===== config.mk =====
export PLATFORM = ihp-sg13g2
export DESIGN_NAME = id_ex_hazard_stage
export DESIGN_NICKNAME = d
export VERILOG_FILES = /design/src/rtl/id_ex_hazard_stage.sv
export SDC_FILE = /design/constraint.sdc
export NUM_CORES = 1
export LEC_CHECK = 0
export BUFFER_PORTS_ARGS = -buffer_cell sg13g2_buf_2
export CAP_MARGIN = 40
export CORE_AREA = 25 25 204 207
export DETAILED_ROUTE_END_ITERATION = 10
export DIE_AREA = 0 0 229 232
export PLACE_DENSITY = 0.84
export SLEW_MARGIN = 30
export SYNTH_ARGS = -nofsm -noshare
export SYNTH_HDL_FRONTEND = slang
export SYNTH_SLANG_ARGS = --single-unit

===== constraint.sdc =====
create_clock -name clk -period 3.6 [get_ports clk]
set_clock_uncertainty 0.15 [all_clocks]
set_input_delay 0.18 -clock clk [delete_from_list [all_inputs] [get_ports clk]]
set_output_delay 0.18 -clock clk [all_outputs]
set_load 0.02 [all_outputs]

===== src/rtl/id_ex_hazard_stage.sv =====
// ID/EX pipeline register with load-use hazard detection, bubble insertion on load-use or flush,
// global hold, and a saturating count of inserted load-use bubbles.
module id_ex_hazard_stage #(
  parameter int unsigned XLEN  = 32,
  parameter int unsigned CNT_W = 16
) (
  input  logic             clk,
  input  logic             rst,

  input  logic             id_valid_i,
  input  logic [4:0]       id_rs1_i,
  input  logic [4:0]       id_rs2_i,
  input  logic             id_uses_rs2_i,
  input  logic [4:0]       id_rd_i,
  input  logic             id_reg_write_i,
  input  logic             id_mem_read_i,
  input  logic             id_mem_write_i,
  input  logic             id_mem_to_reg_i,
  input  logic             id_alu_src_i,
  input  logic [1:0]       id_alu_op_i,
  input  logic [9:0]       id_funct_i,
  input  logic [XLEN-1:0]  id_rs1_data_i,
  input  logic [XLEN-1:0]  id_rs2_data_i,
  input  logic [XLEN-1:0]  id_imm_i,
  input  logic [XLEN-1:0]  id_pc_i,
  input  logic             flush_i,
  input  logic             hold_i,

  output logic             ex_valid_o,
  output logic [4:0]       ex_rs1_o,
  output logic [4:0]       ex_rs2_o,
  output logic             ex_uses_rs2_o,
  output logic [4:0]       ex_rd_o,
  output logic             ex_reg_write_o,
  output logic             ex_mem_read_o,
  output logic             ex_mem_write_o,
  output logic             ex_mem_to_reg_o,
  output logic             ex_alu_src_o,
  output logic [1:0]       ex_alu_op_o,
  output logic [9:0]       ex_funct_o,
  output logic [XLEN-1:0]  ex_rs1_data_o,
  output logic [XLEN-1:0]  ex_rs2_data_o,
  output logic [XLEN-1:0]  ex_imm_o,
  output logic [XLEN-1:0]  ex_pc_o,
  output logic             pc_write_o,
  output logic             if_id_write_o,
  output logic [CNT_W-1:0] stall_count_o
);

  typedef struct packed {
    logic            valid;
    logic [4:0]      rs1;
    logic [4:0]      rs2;
    logic            uses_rs2;
    logic [4:0]      rd;
    logic            reg_write;
    logic            mem_read;
    logic            mem_write;
    logic            mem_to_reg;
    logic            alu_src;
    logic [1:0]      alu_op;
    logic [9:0]      funct;
    logic [XLEN-1:0] rs1_data;
    logic [XLEN-1:0] rs2_data;
    logic [XLEN-1:0] imm;
    logic [XLEN-1:0] pc;
  } stage_t;

  stage_t            ex_q, ex_d;
  stage_t            id_stage;
  logic [CNT_W-1:0]  stall_cnt_q, stall_cnt_d;
  logic              rd_match;
  logic              load_use;
  logic              front_write;

  // Invalid ID slots enter EX with all control cleared so nothing downstream can write.
  always_comb begin
    id_stage          = '0;
    id_stage.valid    = id_valid_i;
    id_stage.rs1      = id_rs1_i;
    id_stage.rs2      = id_rs2_i;
    id_stage.uses_rs2 = id_uses_rs2_i;
    id_stage.rd       = id_rd_i;
    id_stage.funct    = id_funct_i;
    id_stage.rs1_data = id_rs1_data_i;
    id_stage.rs2_data = id_rs2_data_i;
    id_stage.imm      = id_imm_i;
    id_stage.pc       = id_pc_i;
    if (id_valid_i) begin
      id_stage.reg_write  = id_reg_write_i;
      id_stage.mem_read   = id_mem_read_i;
      id_stage.mem_write  = id_mem_write_i;
      id_stage.mem_to_reg = id_mem_to_reg_i;
      id_stage.alu_src    = id_alu_src_i;
      id_stage.alu_op     = id_alu_op_i;
    end
  end

  // Stores read Rs2 too, so they stall on a pending load since there is no MEM->MEM forward.
  always_comb begin
    rd_match = (ex_q.rd == id_rs1_i) || (id_uses_rs2_i && (ex_q.rd == id_rs2_i));
    load_use = ex_q.valid && ex_q.mem_read && (ex_q.rd != 5'd0) && id_valid_i && rd_match;
  end

  // Reset forces the front end open regardless of hold.
  assign front_write   = rst || (!(load_use && !flush_i) && !hold_i);
  assign pc_write_o    = front_write;
  assign if_id_write_o = front_write;

  always_comb begin
    ex_d        = ex_q;
    stall_cnt_d = stall_cnt_q;
    if (hold_i) begin
      ex_d        = ex_q;
      stall_cnt_d = stall_cnt_q;
    end else if (flush_i) begin
      ex_d = '0;
    end else if (load_use) begin
      ex_d = '0;
      if (stall_cnt_q != {CNT_W{1'b1}}) begin
        stall_cnt_d = stall_cnt_q + 1'b1;
      end
    end else begin
      ex_d = id_stage;
    end
  end

  always_ff @(posedge clk or posedge rst) begin
    if (rst) begin
      ex_q        <= '0;
      stall_cnt_q <= '0;
    end else begin
      ex_q        <= ex_d;
      stall_cnt_q <= stall_cnt_d;
    end
  end

  assign ex_valid_o      = ex_q.valid;
  assign ex_rs1_o        = ex_q.rs1;
  assign ex_rs2_o        = ex_q.rs2;
  assign ex_uses_rs2_o   = ex_q.uses_rs2;
  assign ex_rd_o         = ex_q.rd;
  assign ex_reg_write_o  = ex_q.reg_write;
  assign ex_mem_read_o   = ex_q.mem_read;
  assign ex_mem_write_o  = ex_q.mem_write;
  assign ex_mem_to_reg_o = ex_q.mem_to_reg;
  assign ex_alu_src_o    = ex_q.alu_src;
  assign ex_alu_op_o     = ex_q.alu_op;
  assign ex_funct_o      = ex_q.funct;
  assign ex_rs1_data_o   = ex_q.rs1_data;
  assign ex_rs2_data_o   = ex_q.rs2_data;
  assign ex_imm_o        = ex_q.imm;
  assign ex_pc_o         = ex_q.pc;
  assign stall_count_o   = stall_cnt_q;

endmodule

# Word-level counts from Yosys, hierarchy flattened
# Cells that the tools add are included.
dict set report classes {
  n_eq_ne 3
  muxes 3
  addsub 1
  reduce_logical 14
  n_bitwise 2
}
# operator count
set op_table {}
lappend op_table {{two-way mux 162 bit} 2}
lappend op_table {{adder 16 x 1 -> 16 bit (second input constant)} 1}
lappend op_table {{inequality test 16 bit (second input constant)} 1}
lappend op_table {{equality test 5 bit} 2}
lappend op_table {{logical AND 1 bit} 7}
lappend op_table {{two-way mux 7 bit} 1}
lappend op_table {{nonzero test 5 bit} 1}
lappend op_table {{AND reduction 4 bit} 1}
lappend op_table {{logical NOT 1 bit} 3}
lappend op_table {{logical OR 1 bit} 2}
lappend op_table {{NOT 1 bit} 2}
dict set report word_totals {
  register_bits 178
  elab_cells 40
}

# Longest topological paths before layout
dict set report depth {
  ltp_word 8
  depth_mapped 8
  depth_no_buf 5
}

# Least setup slack after synthesis
# OpenSTA, ideal clock, no wires.
dict set report synth_path {
  path_kind {input to output}
  start {input rst}
  end {output pc_write_o}
  required_ns 3.270
  arrival_ns 3.721
  setup_slack_ns -0.451
  stages 3
  path_cell_list {inv_1 -> a22oi_1 -> buf_1}
}
dict set report synth_between {
  elab_chain_len 1
}
# element line_no
set synth_lines {}
lappend synth_lines {{from (decl)} 8} ;# input logic rst,
lappend synth_lines {{logical OR 1 bit} 106} ;# assign front_write = rst || (!(load_use && !flush_i) && !hold_i);
lappend synth_lines {{to (decl)} 45} ;# output logic pc_write_o,
# Every way passes these cells.

# Final worst setup path
dict set report layout_path {
  start {input id_rs2_i[4]}
  end {register ex_q, in the netlist ex_rd_o[0]}
}
dict set report layout_between {
  elab_chain_len 6
}
# element line_no
set layout_lines {}
lappend layout_lines {{from (decl)} 12} ;# input logic [4:0] id_rs2_i,
lappend layout_lines {{equality test 5 bit} 101} ;# rd_match = (ex_q.rd == id_rs1_i) || (id_uses_rs2_i && (ex_q.rd == id_rs2_i));
lappend layout_lines {{logical AND 1 bit} 101}
lappend layout_lines {{logical OR 1 bit} 101}
lappend layout_lines {{logical AND 1 bit} 102} ;# load_use = ex_q.valid && ex_q.mem_read && (ex_q.rd != 5'd0) && id_valid_i && rd_match;
lappend layout_lines {{two-way mux 162 bit} 118} ;# end else if (load_use) begin
lappend layout_lines {{two-way mux 162 bit} 116} ;# end else if (flush_i) begin
lappend layout_lines {{to (signal assigned)} 130} ;# ex_q <= '0;
lappend layout_lines {{to (signal assigned)} 133} ;# ex_q <= ex_d;
lappend layout_lines {{to (decl)} 69} ;# stage_t ex_q, ex_d;
# Every way passes these cells.
# A chain may end at the register's enable or synchronous reset.

==> results.yml <==
route:
  wl_um: 47190
  dr_wl_metal4_um: 4312
  drt-metal2-wl_um: 24530
  ant_nets: 0
  top_layer: "Metal5"
  vias_per_cell: 5.843
  wire_per_inst_um: 33.44
  drc: 0
  wl_metal3_um: 18320
  dr.pass1.iters: 4
  vias: 8244
  first_iter_violations: 764
pwr:
  total_leakage_power_nw: 876.5
  seqPwrFrac_pct: 52.8
  p_clk_share_pct: 36.7
  power.internal_mw: 4.429
  pwr-share-comb_pct: 10.5
  switching_power_mw: 1.038
  peakVddDrop_v: 0.004112
  p_per_area_nw_per_um2: 255.2
  p_total_mw: 5.467
  switching_share_pct: 18.98
yosys:
  synth-simple-area-share_pct: 12.56
  synth-compound-area-share_pct: 10.83
  yosysWarnings: 1
  muxShareOfSynthArea_pct: 0.1274
  synth_comb_area_leader: "buffers and inverters"
  avgSynthCellArea_um2: 18.02
  yosysSeqAreaShare_pct: 61.24
  synth_cell_types: 28
  syn_area_um2: 14240
  syn_nets: 956
  synthCells: 790
  synth_xor_area_share_pct: 2.447
  synth_seq_cells: 178
floorplan:
  start_util_pct: 44.89
  ios: 346
  n_tap_cell: 0
  row_count: 47
  core-area_um2: 31720
  die_w_um: 229
  dieArea_um2: 53130
  die_h_um: 232
clocking:
  ctsLongestPathBuffers: 3
  cts_buffers: 49
  numClockSinks: 178
  clk_latency_ns: 0.38
  clk_pin_slew_ns: 0.03
  cts_tree: "built"
  cts_root_buf: "buf_8"
  htree_levels: 5
  cts_resized: 0
setup_path:
  cpLargestDelayFamily: "buffers and inverters"
  worst_setup_path_start_kind: "input pin"
  crit_top_cell: "buf_1"
  rrSetupSlack_ns: 1.33
  reg2reg_to: "ex_rd_o[0]"
  endpoint_kind: "register"
  max_stage_delay_ns: 0.37
  critPathBufInv: 6
  crit_chain: "dlygate4sd3_1 > buf_2 > xor2_1 > nor4_2 > a22oi_1 > o21ai_1 > buf_1 > buf_1 > buf_1 > o21ai_1 > dlygate4sd3_1"
  slowest_stage: "dlygate4sd3_1"
  crit_fanout: 8
  r2r-start: "ex_rd_o[1]"
  crit_required_ns: 3.70
  ff2ff_path_depth: 9
  worst_ep_arrival_time_ns: 2.41
  crit_type: "input pin to register"
sta:
  grt_setup_unrepaired: "false"
  drv_fanout: 1
  fin_crit_sh_pct: 64.28
  worst_slack_ns: 1.286
  hold_viol_final: 0
  period_minus_slack_ns: 2.314
  fin_setup_tns_ns: 0
  tightest_slew_ns: 0.2733
  max_freq_ghz: 0.4322
  slew_headroom_pct: 89.10
  drv_slew: 0
  setup_viol: 0
global_route:
  grt_usage_pct: 11.57
  grt_pass1_wl_um: 67800
  grt_overflow: 0
  grt_antenna_before_repair: 0
  grt_pass1_vias: 8192
  grt_max_degree: 17
placed_design:
  port-buffer-count: 345
  place_worst_setup_slack_ns: 1.530
  dp_hpwl_um: 30150
  place.gp.congestion: 0.6260
final_layout:
  drive_gt1_share_pct: 29.27
  num_antenna_cells: 0
  area_growth_pct: 50.46
  nNetsFinal: 1565
flow_run:
  drv_cap: 0
min_path:
  whs_path_depth: 4
  hp-start: "hold_i"
  whs_endpoint: "ex_rs2_o[2]"
  hold_path.class: "input pin to register"
outcome:
  violations: "fanout limit"
  status: "finished, violations left"
## cell families (layout without fill, tap and decap cells)
group | Yosys count | count (layout)
and+or+nand+nor | 215 | 215
muxes | 1 | 1
xor gates and xnor gates | 24 | 24
buffers and inverters | 203 | 824
DFF | 178 | 178
AOI/OAI and AO/OA | 169 | 169
## through the flow
| step | utilization [%] | hold slack [ns] | instance area, um^2 | cells |
|---|---|---|---|---|
| after floorplan | - | 0.1397 | 14240 | 790 |
| after global placement | 53.70 | 0.1271 | 17040 | 1176 |
| after detailed placement | 53.70 | 0.1289 | 17040 | 1176 |
| after CTS | 67.48 | 0.02989 | 21410 | 1410 |
| after global routing | 67.54 | 0.06161 | 21420 | 1411 |
| final | 67.54 | 0.05152 | 21420 | 1411 |
## flip-flops by register name, indices dropped and copies added, names as in the netlist, 2 cells and up
signal	cells
stall_count_o	16
ex_rd_o	5
ex_imm_o	32
ex_rs2_o	5
ex_rs2_data_o	32
ex_alu_op_o	2
ex_pc_o	32
ex_rs1_data_o	32
ex_funct_o	10
ex_rs1_o	5
## cells in the mapped netlist
cell	instances	area (um^2)
buf_2	1	9.072
and4_2	2	32.66
nand4_1	5	54.43
nor2_2	2	21.77
nor4_2	1	21.77
buf_4	2	29.03
nor4_1	6	65.32
buf_8	10	235.9
buf_1	19	137.9
and4_1	3	43.55
and2_1	1	9.072
nand2_1	166	1205
a21oi_1	1	9.072
nand2_2	1	10.89
mux2_1	1	18.14
and3_1	1	12.70
nor3_1	1	9.072
xor2_1	22	319.3
nor2_1	3	21.77
nor3_2	10	163.3
nand3_1	13	117.9
o21ai_1	164	1488
inv_1	159	865.5
xnor2_1	2	29.03
a22oi_1	3	32.55
a21o_1	1	12.70
dfrbpq_1	178	8720
buf_16	12	544.3
## tightest hold or removal path: stages
cell and delay (ns):
buf_2 0.11, buf_1 0.15, nand2_1 0.06, o21ai_1 0.04
## worst max-delay path by stage
stage | slack, ns | from | depth (start not counted) | to
floorplan | 1.08 | rst | 3 | pc_write_o
global placement | 1.61 | id_rs2_i[4] | 9 | ex_rs1_data_o[3]
detailed placement | 1.53 | id_rs2_i[4] | 9 | ex_rs2_data_o[27]
CTS | 1.27 | ex_rd_o[1] | 9 | ex_rd_o[0]
global route | 1.11 | id_rs2_i[4] | 11 | ex_rd_o[0]
finish | 1.29 | id_rs2_i[4] | 11 | ex_rd_o[0]
## timing repair
item / CTS / global route
hold endpoints to repair: 162 / 1
hold buffers: 171 / 1
setup buffers: 0 / 0
## cell type report
class	instances	area, um^2
repair buffers	602	6559
clock buffers	49	1504
inverters	159	867.3
fillers	1298	10300
clock inverters	14	76.20
multi-input cells	409	3698
flip-flops and latches	178	8720
## routing by layer
metal   vias up  global-route usage [%]
Metal1     3844                       -
Metal2     3919                   30.03
Metal3      479                   15.71
Metal4        2                   2.183
Metal5        -                       0
## placed cells by master (no fill, tap or decap), drive strengths merged
cell type    instances
dlygate4sd3        172
mux2                 1
inv                173
o21ai              164
xnor2                2
and2                 1
nand2              167
buf                479
nor4                 7
a22oi                3
nor2                 5
and3                 1
and4                 5
xor2                22
a21o                 1
dfrbpq             178
nor3                11
nand4                5
nand3               13
a21oi                1
## power by group through the flow
| stage | Clock, mW | Sequential (mW) | Combinational (mW) |
|---|---|---|---|
| 2_1_floorplan | 0 | 2.98 | 0.156 |
| 3_3_place_gp | 0 | 2.90 | 0.427 |
| 3_5_place_dp | 0 | 2.90 | 0.436 |
| 4_1_cts | 1.99 | 2.88 | 0.553 |
| 5_1_grt | 2.11 | 2.89 | 0.615 |
| 6_report | 2.01 | 2.89 | 0.576 |
(Power assumes the default switching activity.)
